`config.mk`:
```
export PLATFORM = ihp-sg13g2
export DESIGN_NAME = sccb_write_master
export DESIGN_NICKNAME = d
export VERILOG_FILES = /design/src/rtl/sccb_pkg.sv /design/src/rtl/sccb_write_master_qtick.sv /design/src/rtl/sccb_write_master.sv
export SDC_FILE = /design/constraint.sdc
export NUM_CORES = 1
export LEC_CHECK = 0
export BUFFER_PORTS_ARGS = -buffer_cell sg13g2_buf_2
export CAP_MARGIN = 20
export CORE_MARGIN = 20
export CORE_UTILIZATION = 59
export CTS_BUF_LIST = sg13g2_buf_8
export DETAILED_ROUTE_END_ITERATION = 8
export GPL_TIMING_DRIVEN = 0
export PLACE_DENSITY_LB_ADDON = 0.25
export SYNTH_ARGS = -nofsm -noshare
export SYNTH_HDL_FRONTEND = slang
export SYNTH_HIERARCHICAL = 1
export SYNTH_SLANG_ARGS = --single-unit
```
`constraint.sdc`:
```
create_clock -name i2c_clk -period 1.7 [get_ports i2c_clk]
set_input_delay 0.17 -clock i2c_clk [delete_from_list [all_inputs] [get_ports i2c_clk]]
set_output_delay 0.17 -clock i2c_clk [all_outputs]
set_load 0.02 [all_outputs]
```
`src/rtl/sccb_pkg.sv`:
```
`default_nettype none
// ============================================================================
//  Module      : sccb_pkg
//  Description : Shared constants, state encoding and helpers for the SCCB
//                (OV7670-style) three-phase write engine.
//  Revision    : 1.0 - initial release
// ============================================================================
package sccb_pkg;

    // Waveform geometry, all counted in SCL quarter periods
    localparam int QTR_PER_BIT    = 4;
    localparam int BITS_PER_PHASE = 9;
    localparam int PHASES         = 3;
    localparam int START_QTR      = 2;
    localparam int STOP_QTR       = 3;
    localparam int TOTAL_BITS     = BITS_PER_PHASE * PHASES;
    localparam int TOTAL_QTR      = START_QTR + TOTAL_BITS * QTR_PER_BIT + STOP_QTR;

    localparam logic [4:0] LAST_BIT = 5'(TOTAL_BITS - 1);

    // FSM state encoding
    typedef logic [2:0] sccb_state_t;
    localparam sccb_state_t ST_IDLE  = 3'd0;
    localparam sccb_state_t ST_START = 3'd1;
    localparam sccb_state_t ST_BIT   = 3'd2;
    localparam sccb_state_t ST_STOP  = 3'd3;
    localparam sccb_state_t ST_DONE  = 3'd4;

    // The ninth bit of every phase is the don't-care/ack slot.
    function automatic logic is_ack_slot(input logic [4:0] bit_idx);
        return (bit_idx == 5'd8) || (bit_idx == 5'd17) || (bit_idx == 5'd26);
    endfunction

    // Serial frame, MSB first. A '1' means "release SDA", which makes the
    // ack slots fall out of the same shift path as the data bits.
    function automatic logic [26:0] build_frame(input logic [7:0] dev,
                                                input logic [7:0] sub,
                                                input logic [7:0] dat);
        return {dev, 1'b1, sub, 1'b1, dat, 1'b1};
    endfunction

endpackage
`default_nettype wire

```
`src/rtl/sccb_write_master_qtick.sv`:
```
`default_nettype none
// ============================================================================
//  Module      : sccb_qtick
//  Description : Quarter-tick generator. Emits a one-cycle tick every CLK_DIV
//                cycles while en=1; the counter is held at zero while en=0 so
//                the first quarter of a transaction starts on the accept edge.
//  Ports       : i2c_clk  - clock
//                reset_n  - asynchronous active-low reset
//                en       - count enable (engine busy)
//                tick     - one-cycle pulse on the last cycle of each quarter
//  Revision    : 1.0 - initial release
// ============================================================================
module sccb_qtick #(
    parameter int CLK_DIV = 3           // cycles per quarter, minimum 2
) (
    input  logic i2c_clk,
    input  logic reset_n,
    input  logic en,
    output logic tick
);

    localparam int CNT_W = (CLK_DIV > 1) ? $clog2(CLK_DIV) : 1;
    localparam logic [CNT_W-1:0] c_LAST = CNT_W'(CLK_DIV - 1);
    localparam logic [CNT_W-1:0] c_ONE  = CNT_W'(1);

    logic [CNT_W-1:0] r_cnt;

    always_ff @(posedge i2c_clk or negedge reset_n) begin
        if (!reset_n) begin
            r_cnt <= '0;
        end else if (!en || (r_cnt == c_LAST)) begin
            r_cnt <= '0;
        end else begin
            r_cnt <= r_cnt + c_ONE;
        end
    end

    // en is the registered busy flag, so tick never depends on a port input.
    assign tick = en && (r_cnt == c_LAST);

endmodule
`default_nettype wire

```
`src/rtl/sccb_write_master.sv`:
```
`default_nettype none
// ============================================================================
//  Module      : sccb_write_master
//  Description : Byte-level SCCB write engine. Accepts one {device, register,
//                data} triple, emits start, 27 bits (3 x 8 data + ack slot)
//                and stop on SCL/SDA, then pulses done with a sticky NACK flag.
//  Ports       : i2c_clk  - 1 MHz clock
//                reset_n  - asynchronous active-low reset
//                start    - request, accepted when busy=0
//                dev_addr - SCCB write ID          (latched on accept)
//                reg_addr - register sub-address   (latched on accept)
//                reg_data - register write data    (latched on accept)
//                busy     - transaction in progress
//                done     - one-cycle completion pulse
//                ack_err  - some ack slot read high (valid from done)
//                scl      - push-pull SCCB clock, idle high
//                sda_oe   - 1 pulls SDA low, 0 releases it
//                sda_in   - sampled SDA pin level
//  Revision    : 1.0 - initial release
// ============================================================================
module sccb_write_master
    import sccb_pkg::*;
#(
    parameter int CLK_DIV = 3           // i2c_clk cycles per quarter SCL period
) (
    input  logic       i2c_clk,
    input  logic       reset_n,
    input  logic       start,
    input  logic [7:0] dev_addr,
    input  logic [7:0] reg_addr,
    input  logic [7:0] reg_data,
    output logic       busy,
    output logic       done,
    output logic       ack_err,
    output logic       scl,
    output logic       sda_oe,
    input  logic       sda_in
);

    sccb_state_t  r_state;
    logic [1:0]   r_qidx;       // quarter within the current START/BIT/STOP step
    logic [4:0]   r_bit_cnt;    // 0..26 across all three phases
    logic [26:0]  r_shift;      // remaining frame, MSB is the bit on the wire
    logic         r_busy;
    logic         r_done;
    logic         r_ack_err;
    logic         r_scl;
    logic         r_sda_oe;
    logic         w_tick;

    sccb_qtick #(
        .CLK_DIV (CLK_DIV)
    ) u_qtick (
        .i2c_clk (i2c_clk),
        .reset_n (reset_n),
        .en      (r_busy),
        .tick    (w_tick)
    );

    // Every output changes only on a clock edge; each tick moves the bus to
    // the levels of the quarter that starts on that edge.
    always_ff @(posedge i2c_clk or negedge reset_n) begin
        if (!reset_n) begin
            r_state   <= ST_IDLE;
            r_qidx    <= 2'd0;
            r_bit_cnt <= 5'd0;
            r_shift   <= '0;
            r_busy    <= 1'b0;
            r_done    <= 1'b0;
            r_ack_err <= 1'b0;
            r_scl     <= 1'b1;
            r_sda_oe  <= 1'b0;
        end else begin
            r_done <= 1'b0;
            case (r_state)
                // DONE shares the accept path with IDLE so a request present
                // during the done pulse starts the next transaction at once.
                ST_IDLE, ST_DONE: begin
                    r_state  <= ST_IDLE;
                    r_scl    <= 1'b1;
                    r_sda_oe <= 1'b0;
                    if (start) begin
                        r_shift   <= build_frame(dev_addr, reg_addr, reg_data);
                        r_ack_err <= 1'b0;
                        r_bit_cnt <= 5'd0;
                        r_qidx    <= 2'd0;
                        r_busy    <= 1'b1;
                        r_sda_oe  <= 1'b1;      // start condition: SDA falls, SCL high
                        r_state   <= ST_START;
                    end
                end

                ST_START: begin
                    if (w_tick) begin
                        if (r_qidx == 2'd0) begin
                            r_scl  <= 1'b0;
                            r_qidx <= 2'd1;
                        end else begin
                            r_qidx   <= 2'd0;
                            r_sda_oe <= ~r_shift[26];
                            r_state  <= ST_BIT;
                        end
                    end
                end

                ST_BIT: begin
                    if (w_tick) begin
                        case (r_qidx)
                            2'd0: r_qidx <= 2'd1;
                            2'd1: begin
                                r_scl  <= 1'b1;
                                r_qidx <= 2'd2;
                            end
                            2'd2: begin
                                // Last cycle of the first SCL-high quarter.
                                if (is_ack_slot(r_bit_cnt) && sda_in) begin
                                    r_ack_err <= 1'b1;
                                end
                                r_qidx <= 2'd3;
                            end
                            default: begin
                                r_scl  <= 1'b0;
                                r_qidx <= 2'd0;
                                if (r_bit_cnt == LAST_BIT) begin
                                    r_sda_oe <= 1'b1;   // hold SDA low ahead of stop
                                    r_state  <= ST_STOP;
                                end else begin
                                    r_bit_cnt <= r_bit_cnt + 5'd1;
                                    r_shift   <= {r_shift[25:0], 1'b0};
                                    r_sda_oe  <= ~r_shift[25];
                                end
                            end
                        endcase
                    end
                end

                ST_STOP: begin
                    if (w_tick) begin
                        case (r_qidx)
                            2'd0: begin
                                r_scl  <= 1'b1;
                                r_qidx <= 2'd1;
                            end
                            2'd1: begin
                                r_sda_oe <= 1'b0;       // stop condition: SDA rises, SCL high
                                r_qidx   <= 2'd2;
                            end
                            default: begin
                                r_qidx  <= 2'd0;
                                r_busy  <= 1'b0;
                                r_done  <= 1'b1;
                                r_state <= ST_DONE;
                            end
                        endcase
                    end
                end

                default: begin
                    r_state  <= ST_IDLE;
                    r_busy   <= 1'b0;
                    r_scl    <= 1'b1;
                    r_sda_oe <= 1'b0;
                end
            endcase
        end
    end

    assign busy    = r_busy;
    assign done    = r_done;
    assign ack_err = r_ack_err;
    assign scl     = r_scl;
    assign sda_oe  = r_sda_oe;

endmodule
`default_nettype wire

```
Yosys cells after proc, flatten, opt, wreduce, memory -nomap -nowiden
Cells that the tools add are included.
{"block": "word_totals", "reg_bits": 44, "inputBits": 28, "output_inout_bits": 5, "elab_cells": 118}
{"block": "op_classes", "n_addsub": 2, "eq_ne": 25, "mux": 56, "bitwise_logic": 3, "n_reduce_logical": 22}
{"operator": "$mux W27", "n": 4}
{"operator": "$pmux W27 S2", "n": 1}
{"operator": "$mux W1", "n": 25}
{"operator": "$ne A2 B2 Y1 const B", "n": 12}
{"operator": "$mux W3", "n": 7}
{"operator": "$mux W5", "n": 4}
{"operator": "$reduce_and A5 Y1", "n": 3}
{"operator": "$pmux W3 S4", "n": 1}
{"operator": "$reduce_and A6 Y1", "n": 2}
{"operator": "$eq A5 B5 Y1 const B", "n": 2}
{"operator": "$mux W2", "n": 5}
{"operator": "$pmux W5 S2", "n": 1}
{"operator": "$pmux W2 S4", "n": 1}
{"operator": "$reduce_or A2 Y1", "n": 4}
{"operator": "$reduce_and A7 Y1", "n": 1}
{"operator": "$eq A3 B2 Y1 const B", "n": 2}
{"operator": "$ne A2 B1 Y1 const B", "n": 3}
{"operator": "$pmux W1 S3", "n": 2}
{"operator": "$pmux W2 S3", "n": 1}
{"operator": "$add A5 B1 Y5 const B", "n": 1}
{"operator": "$eq A5 B4 Y1 const B", "n": 1}
{"operator": "$eq A2 B2 Y1 const B", "n": 2}
{"operator": "$pmux W1 S2", "n": 2}
{"operator": "$pmux W1 S4", "n": 1}
{"operator": "15 further kinds", "n": 20}

Depth between registers and ports, before layout
Gate-level depths: netlist (run 1).
{"block": "depth", "ltp_word": 8, "depth_mapped": 8, "ltp_nobuf": 6}

Hierarchy
Netlist (run 1), hierarchy kept.
{"mod": "sccb_write_master", "instances": 1, "cells_per_inst": 210, "area_per_inst_um2": 4225.5, "seq_area_each_um2": 2057.5}
{"mod": "sccb_qtick", "instances": 1, "cells_per_inst": 7, "area_per_inst_um2": 157.9, "seq_area_each_um2": 98.0}

Worst setup path after synthesis (run 1)
OpenSTA, ideal clock, no wires.
{"block": "synth_path", "path_kind": "flip-flop to flip-flop", "from": "register r_busy, in the netlist busy", "to": "register r_shift[9]", "setup_time_ps": 122, "arrival_ps": 1298, "required_time_ps": 1578, "path_slack_ps": 280, "path_stages_with_launch": 9, "path_buffers": 2, "period_less_slack_ps": 1420, "cell_sequence": "dfrbpq_1 inv_4 nor3_2 nand3_1 or3_1 o21ai_1 buf_8 buf_16 mux2_1"}
{"block": "synth_via", "elab_chain_cells": 3}
{"element": "from (decl)", "line": "sccb_write_master.sv:44", "rtl": "logic r_busy;"}
{"element": "from (signal assigned)", "line": "sccb_write_master.sv:68", "rtl": "r_busy <= 1'b0;"}
{"element": "from (signal assigned)", "line": "sccb_write_master.sv:87", "rtl": "r_busy <= 1'b1;"}
{"element": "from (signal assigned)", "line": "sccb_write_master.sv:150", "rtl": "r_busy <= 1'b0;"}
{"element": "$logic_and A1 B1 Y1", "line": "sccb_write_master_qtick.sv:39", "rtl": "assign tick = en && (r_cnt == c_LAST);"}
{"element": "net w_tick", "line": "sccb_write_master.sv:49", "rtl": "logic w_tick;"}
{"element": "$ne A2 B1 Y1 (no source line)"}
{"element": "$reduce_and A5 Y1 (no source line)"}
{"element": "to (signal assigned)", "line": "sccb_write_master.sv:83", "rtl": "r_shift <= build_frame(dev_addr, reg_addr, reg_data);"}
{"element": "to (signal assigned)", "line": "sccb_write_master.sv:129", "rtl": "r_shift <= {r_shift[25:0], 1'b0};"}
{"element": "to (decl)", "line": "sccb_write_master.sv:43", "rtl": "logic [26:0] r_shift;"}
The timed path passes the listed nets, and every way through them passes these cells.
A chain may end at the register's enable or synchronous reset.

Final worst setup path (run 1)
{"block": "layout_path", "from": "register r_qidx[1]", "to": "register r_shift[16]"}
{"block": "layout_via", "elab_chain_cells": 4, "elab_cells_between_ends": 6, "classes_between": "eq/ne (3); reduce/logical (3)"}
{"element": "from (decl)", "line": "sccb_write_master.sv:41", "rtl": "logic [1:0] r_qidx;"}
{"element": "from (signal assigned)", "line": "sccb_write_master.sv:65", "rtl": "r_qidx <= 2'd0;"}
{"element": "from (signal assigned)", "line": "sccb_write_master.sv:86", "rtl": "r_qidx <= 2'd0;"}
{"element": "from (signal assigned)", "line": "sccb_write_master.sv:97", "rtl": "r_qidx <= 2'd1;"}
{"element": "$eq A2 B1 Y1, or another cell as far along", "line": "sccb_write_master.sv:108", "rtl": "case (r_qidx)"}
{"element": "$reduce_or A3 Y1 (no source line) *"}
{"element": "$ne A2 B2 Y1 (no source line) *"}
{"element": "$reduce_and A5 Y1 (no source line) *"}
Mark *: on every way between the ends. The rest lies on a longest branch, timed or not.

==> results of run 1 <==
-- power groups by stage --
stage	clock (mW)	sequential (mW)	combinational, mW
after CTS	0.664	1.37	0.0403
after floorplan	0	1.39	0.000689
after global routing	0.707	1.37	0.0433
after detailed placement	0	1.39	0.0405
final	0.656	1.37	0.0396
after global placement	0	1.39	0.0349
-- cell type report --
| class | instances | area (um^2) |
|---|---|---|
| Clock inverter | 4 | 21.77 |
| Multi-Input combinational cell | 145 | 1878 |
| Inverter | 16 | 97.98 |
| Clock buffer | 9 | 212.3 |
| Fill cell | 307 | 2047 |
| Buffer | 12 | 252.2 |
| Sequential cell | 44 | 2157 |
| Timing Repair Buffer | 54 | 479.0 |
-- sequential cells by signal (all words and copies together), names as in the netlist, 2 cells and up --
signal,cells
r_qidx,2
r_state,3
u_qtick/r_cnt,2
r_bit_cnt,5
r_shift,27
-- synthesized netlist by cell type (3+ instances only) --
cell	count
nand3_1	5
nand2b_1	6
a221oi_1	6
dfrbpq_1	44
buf_16	3
a22oi_1	6
nor3_1	8
inv_1	14
mux2_1	52
nand2_1	6
nor2b_1	6
and3_1	4
nor2_1	8
nor4_1	4
o21ai_1	12
buf_1	3
or3_1	5
a21oi_1	5
-- routing by layer --
layer   track usage [%]  share of wire (%)  vias to the layer above
Metal5                0                  0                        -
Metal3            10.80                 48                       43
Metal1                -                  -                      943
Metal4                0                2.5                        0
Metal2            16.98                 50                      798
-- what timing repair did --
action	CTS	global route
endpoints found under the hold margin	0	0
hold buffers	0	0
setup buffers	4	1
pin swaps	4	2
resized for setup	4	6
setup endpoints to repair	26	16
-- metrics by stage --
step | total power [mW] | hold slack [ns]
6_report | 2.070 | 0.2065
4_1_cts | 2.079 | 0.2056
3_3_place_gp | 1.422 | 0.2708
2_1_floorplan | 1.388 | 0.2573
3_5_place_dp | 1.427 | 0.2798
5_1_grt | 2.124 | 0.2057
-- worst max-delay path, stage by stage (launching register included) --
cell	delay, ns
dfrbpq_1	0.18
buf_8	0.07
buf_1	0.14
nand3_1	0.13
or3_1	0.19
o21ai_1	0.15
buf_8	0.12
buf_4	0.14
buf_16	0.10
buf_4	0.12
mux2_1	0.17
-- how the worst max path moves through the flow --
stage	startpoint	to	slack, ns
2_1_floorplan	busy	r_shift[9]	0.28
5_1_grt	r_qidx[1]	r_shift[22]	0.003
3_3_place_gp	busy	r_shift[16]	0.08
4_1_cts	r_state[2]	r_shift[22]	0.01
6_report	r_qidx[1]	r_shift[16]	0.06
3_5_place_dp	busy	r_shift[12]	-0.51
-- kinds of logic (layout without fill, tap and decap cells) --
family          after synthesis  after routing  share of synthesized area [%]
flops                        44             44                          49.17
buf+inv                      28             95                          7.989
xor+xnor                      1              1                         0.3311
simple gates                 61             61                          13.41
compound gates               31             31                          7.570
mux                          52             52                          21.52
==> impl_metrics.env, run 1 <==
export IMPL_status="finished, final reports clean"
export IMPL_insertion_delay_ns=0.17
export IMPL_drv_fanout=0
export IMPL_wl_per_cell_um=25.87
export IMPL_wl_metal2_mm=3.668
export IMPL_cts_tree="built"
export IMPL_period_needed_ns=1.645
export IMPL_worstPathArrival_ns=1.70
export IMPL_initial_core_util_pct=61.35
export IMPL_overflow=0
export IMPL_design_area_um2=5098
export IMPL_synth_area_leader_cell="dfrbpq_1"
export IMPL_fp_dieW_um=126.2
export IMPL_ys_ff_latch=44
export IMPL_drt_iter0_markers=114
export IMPL_cts_buffers=9
export IMPL_place_worst_setup_slack_ns=-0.5126
export IMPL_clock_sinks=44
export IMPL_power_density_nw_per_um2=406.0
export IMPL_diodes=0
export IMPL_ant_nets=0
export IMPL_synthTopCellsByArea="dfrbpq_1 49%, mux2_1 22%, buf_16 3.1%"
export IMPL_drc=0
export IMPL_critical_path_class="register to register"
export IMPL_report_final_slew_viol_count=0
export IMPL_worst_setup_path_start_kind="register"
export IMPL_p_sw_share_pct=13.59
export IMPL_rsz0062_at_grt="false"
export IMPL_r2r_end="r_shift[16]"
export IMPL_final_common_cell="mux2_1"
export IMPL_antenna_found_initial=0
export IMPL_ys_warn_count=4
export IMPL_layout_common_cells="52 x mux2_1, 43 x dfrbpq_1, 38 x buf_2"
export IMPL_p_int_mw=1.789
export IMPL_grt_pass1_vias=1944
export IMPL_fmax_ghz=0.6080
export IMPL_ir_drop_v=0.003582
export IMPL_rrSetupSlack_ns=0.06
export IMPL_final_util_pct=71.36
export IMPL_grt_pass1_wl_mm=11.89
export IMPL_worstReg2RegStart="r_qidx[1]"
export IMPL_place_area_um2=4797
export IMPL_die_area_um2=15930
export IMPL_vias=1784
export IMPL_synthToLayoutAreaGrowth_pct=16.31
export IMPL_numPortBuffers=32
export IMPL_p_switching_mw=0.2814
export IMPL_critical_path_required_ns=1.75
export IMPL_hpwl_mm=5.375
export IMPL_nets=310
export IMPL_gp_congestion=0.5101
export IMPL_cp_max_fo=8
export IMPL_maxSlewHeadroom_pct=84.07
export IMPL_rows=22
export IMPL_instances_no_fill=284
export IMPL_pwr_share_seq_pct=66.4
export IMPL_pwr_share_comb_pct=1.9
export IMPL_drive_above_1_share_pct=21.83
export IMPL_avgSynthCellArea_um2=20.20
export IMPL_p_leak_nw=165.8
export IMPL_synth_top_area_share_pct=49.17
export IMPL_hp_class="input pin to async pin"
export IMPL_setup_tns_final_ns=0
export IMPL_n_tap_cell=0
export IMPL_h_tree_depth=3
export IMPL_wl_metal4_um=183
export IMPL_synth_ff_type="dfrbpq_1"
export IMPL_io_pins=33
export IMPL_drt_first_pass_iters=4
export IMPL_clockPowerShare_pct=31.7
export IMPL_r2r_cells=10
export IMPL_die_h_um=126.2
export IMPL_track_usage_pct=6.747
export IMPL_grt_max_degree=9
export IMPL_synth_distinct_cells=30
export IMPL_wl_mm=7.347
export IMPL_dp_cells=266
export IMPL_synth_area_um2=4384
export IMPL_setup_viol=0
export IMPL_synth_nets=245
export IMPL_tightest_slew_ns=0.3995
export IMPL_cp_end_kind="register"
export IMPL_finalHoldViolCount=0
export IMPL_clockRootBuffer="buf_8"
export IMPL_syn_inst=217
export IMPL_via_per_inst=6.282
export IMPL_maxCapViolations=0
export IMPL_clockBufferDepth=2
export IMPL_finalCritPeriodShare_pct=96.75
export IMPL_metal3_length_mm=3.495
export IMPL_skew_ns=0.002649
export IMPL_setup_slack_ns=0.05523
export IMPL_core_area_um2=7145
export IMPL_clkTransAtPathRegs_ns=0.03
export IMPL_seq_area_frac_synth_pct=49.17
Note: power is estimated with default switching activity, not from simulation.
==> run 2: changes to the inputs <==
--- a/config.mk
+++ b/config.mk
@@ -5,14 +5,16 @@
 export SDC_FILE = /design/constraint.sdc
 export NUM_CORES = 1
 export LEC_CHECK = 0
+export ABC_AREA = 1
 export BUFFER_PORTS_ARGS = -buffer_cell sg13g2_buf_2
 export CAP_MARGIN = 20
 export CORE_MARGIN = 20
-export CORE_UTILIZATION = 59
+export CORE_UTILIZATION = 60
 export CTS_BUF_LIST = sg13g2_buf_8
 export DETAILED_ROUTE_END_ITERATION = 8
 export GPL_TIMING_DRIVEN = 0
 export PLACE_DENSITY_LB_ADDON = 0.25
+export SKIP_CTS_REPAIR_TIMING = 1
 export SYNTH_ARGS = -nofsm -noshare
 export SYNTH_HDL_FRONTEND = slang
 export SYNTH_HIERARCHICAL = 1
==> constraint.sdc (replaced) <==
create_clock -name i2c_clk -period 1.69 [get_ports i2c_clk]
set_input_delay 0.169 -clock i2c_clk [delete_from_list [all_inputs] [get_ports i2c_clk]]
set_output_delay 0.169 -clock i2c_clk [all_outputs]
set_load 0.02 [all_outputs]
==> run 2 against run 1 <==
Compared with the run above: clock skew hardly changed; routed wire length rose by 9.9%; synthesized area grew 8.4%; maximum frequency increased by 9.8%; synthesized cell count rose by 45%; sequential power is 64% higher; via count is 16% higher; largest cell class is now multi-input gates; first-iteration DRC count increased by 12%; largest power group unchanged; die area rose by 4.5%; cell area rose by 6.4%.
==> impl_metrics.env, run 2 <==
export IMPL_cts_buffers=9
export IMPL_die_area_um2=16640
export IMPL_hp_class="input pin to register"
export IMPL_pwr_share_seq_pct=44.7
export IMPL_final_util_pct=73.44
export IMPL_crit_slowest_cell="dfrbpq_1"
export IMPL_seq_area_frac_synth_pct=45.34
export IMPL_top_register="r_shift"
export IMPL_p_switching_mw=1.557
export IMPL_overflow=0
export IMPL_period_needed_ns=1.497
export IMPL_worst_setup_path_start_kind="register"
export IMPL_nFillCells=317
export IMPL_clockPowerShare_pct=13.2
export IMPL_wl_metal4_um=161
export IMPL_p_leak_nw=164.6
export IMPL_synth_top_area_share_pct=45.34
export IMPL_power_density_nw_per_um2=928.0
export IMPL_die_h_um=129.0
export IMPL_fmax_ghz=0.6679
export IMPL_track_usage_pct=6.966
export IMPL_initial_core_util_pct=64.37
export IMPL_maxSlewHeadroom_pct=89.46
export IMPL_grt_pass1_wl_mm=12.94
export IMPL_status="finished, final reports clean"
export IMPL_clockRootBuffer="buf_8"
export IMPL_fp_dieW_um=129.0
export IMPL_ys_ff_latch=44
export IMPL_drt_first_pass_iters=4
export IMPL_maxCapViolations=0
export IMPL_vias=2062
export IMPL_synth_area_leader_cell="dfrbpq_1"
export IMPL_ys_warn_count=4
export IMPL_drc=0
export IMPL_synth_area_um2=4754
export IMPL_ant_nets=0
export IMPL_ir_drop_v=0.006935
export IMPL_largestRegisters="r_shift: 27 flops, r_bit_cnt: 5 flops, r_state: 3 flops"
export IMPL_drt_iter0_markers=128
export IMPL_hold_path_depth=5
export IMPL_hpwl_mm=6.275
export IMPL_r2r_cells=11
export IMPL_gp_congestion=0.4832
export IMPL_via_per_inst=5.426
export IMPL_synth_nets=343
export IMPL_tightest_slew_ns=0.2643
export IMPL_antenna_found_initial=0
export IMPL_layout_common_cells="62 x nand2_1, 44 x dfrbpq_1, 43 x nand2_2"
export IMPL_synthTopCellsByCount="62 x nand2_1, 44 x dfrbpq_1, 43 x nand2_2"
export IMPL_pwr_share_comb_pct=42.1
export IMPL_nets=406
export IMPL_setup_tns_final_ns=0
export IMPL_regArea_um2=2156
export IMPL_grt_pass1_vias=2211
export IMPL_setup_slack_ns=0.1927
export IMPL_metal3_length_mm=3.548
export IMPL_report_final_slew_viol_count=0
export IMPL_core_area_um2=7385
export IMPL_n_tap_cell=0
export IMPL_synth_ff_type="dfrbpq_1"
export IMPL_multi_input_area_um2=2275
export IMPL_numPortBuffers=32
export IMPL_avgSynthCellArea_um2=15.09
export IMPL_wl_metal2_mm=4.363
export IMPL_io_pins=33
export IMPL_drive_above_1_share_pct=33.95
export IMPL_cts_tree="built"
export IMPL_insertion_delay_ns=0.17
export IMPL_p_sw_share_pct=30.94
export IMPL_final_common_cell="nand2_1"
export IMPL_drv_fanout=0
export IMPL_cp_end_kind="register"
export IMPL_clkTransAtPathRegs_ns=0.03
export IMPL_rows=22
export IMPL_synth_distinct_cells=23
export IMPL_grt_max_degree=9
export IMPL_skew_ns=0.002779
export IMPL_p_int_mw=3.476
export IMPL_finalCritPeriodShare_pct=88.60
export IMPL_timing_critical_path_slowest_cell_delay_ns=0.24
export IMPL_rsz0062_at_grt="false"
export IMPL_worstPathArrival_ns=1.55
export IMPL_clockBufferDepth=2
export IMPL_wl_per_cell_um=21.24
export IMPL_yosysMostFrequentCell="nand2_1"
export IMPL_wl_mm=8.073
export IMPL_critical_path_required_ns=1.74
export IMPL_cp_max_fo=8
export IMPL_synthTopCellsByArea="dfrbpq_1 45%, nand2_2 9.8%, nand2_1 9.5%"
export IMPL_critical_path_class="register to register"
export IMPL_finalHoldViolCount=0
export IMPL_synthToLayoutAreaGrowth_pct=14.08
export IMPL_setup_viol=0
export IMPL_diodes=0
export IMPL_h_tree_depth=3
export IMPL_syn_inst=315
export IMPL_place_worst_setup_slack_ns=0.2000
export IMPL_largest_reg_flops=27
export IMPL_crit_chain="inv_4 -> nor3_2 -> buf_8 -> buf_1 -> o21ai_1 -> nand2_1 -> nand2_2 -> buf_8 -> buf_1 -> nand2_2 -> nand2_1"
export IMPL_clock_sinks=44
run 2: cell count changes after synthesis, moves of 6 or more:
cell      before  now
nand2_1        6   62
mux2_1        52    0
nand2_2        0   43
nand2b_1       6   29
nand2b_2       1   22
o21ai_1       12   33
nor2_1         8   21
a221oi_1       6    0
a22oi_1        6    0
run 2: critical path, delay by kind of cell, from the launching register on:
family / cells / cell delay (ns)
buffers and inverters: 5 / 0.64
AND/OR/NAND/NOR: 5 / 0.43
AO/OA/AOI/OAI: 1 / 0.08
flip-flops: 1 / 0.24
run 2: area by class of cell:
| cell class | count | area share, % |
|---|---|---|
| plain buffers | 12 | 3.847 |
| clock buffers | 9 | 3.914 |
| clock inverters | 4 | 0.4015 |
| inverters | 18 | 2.108 |
| multi-input cells | 241 | 41.95 |
| flip-flops and latches | 44 | 39.75 |
| repair buffers | 52 | 8.029 |
run 2: worst paths after layout:
path                       startpoint          to  slack [ns]
setup / recovery           r_state[1]  r_shift[4]        0.19
setup reg to reg           r_state[1]  r_shift[4]        0.19
min in group asynchronous     reset_n  r_state[0]        0.45
hold reg to reg            r_shift[2]  r_shift[2]        0.28
max in group asynchronous     reset_n     ack_err        0.83
hold / removal                 sda_in     ack_err        0.25
run 2: per-layer routing:
| metal | up-vias | GRT usage (%) | part of all wire [%] |
|---|---|---|---|
| Metal1 | 1150 | - | - |
| Metal2 | 886 | 17.51 | 54 |
| Metal3 | 26 | 10.95 | 44 |
| Metal4 | 0 | 0.2006 | 2.0 |
| Metal5 | - | 0 | 0 |
run 2: logic make-up after synthesis:
| group | after synthesis | share of synthesized area [%] |
|---|---|---|
| AOI/OAI and AO/OA | 38 | 7.252 |
| xor gates and xnor gates | 1 | 0.3053 |
| and+or+nand+nor | 202 | 40.31 |
| buffers and inverters | 30 | 6.794 |
| DFF | 44 | 45.34 |
run 2: per-stage QoR:
stage	cell area (um^2)	hold slack [ns]	std cells	total power [mW]
finish	5423	0.2473	380	5.033
global route	5423	0.2550	380	5.312
CTS	5423	0.2425	380	5.049
detailed placement	5189	0.2758	367	4.367
global placement	5044	0.2742	347	4.211
floorplan	4754	0.2651	315	3.876
run 2: power groups by stage:
| stage | clock network (mW) | registers [mW] | logic (mW) |
|---|---|---|---|
| 2_1_floorplan | 0 | 2.22 | 1.65 |
| 3_3_place_gp | 0 | 2.25 | 1.97 |
| 3_5_place_dp | 0 | 2.26 | 2.11 |
| 4_1_cts | 0.676 | 2.25 | 2.12 |
| 5_1_grt | 0.712 | 2.28 | 2.32 |
| 6_report | 0.666 | 2.25 | 2.12 |
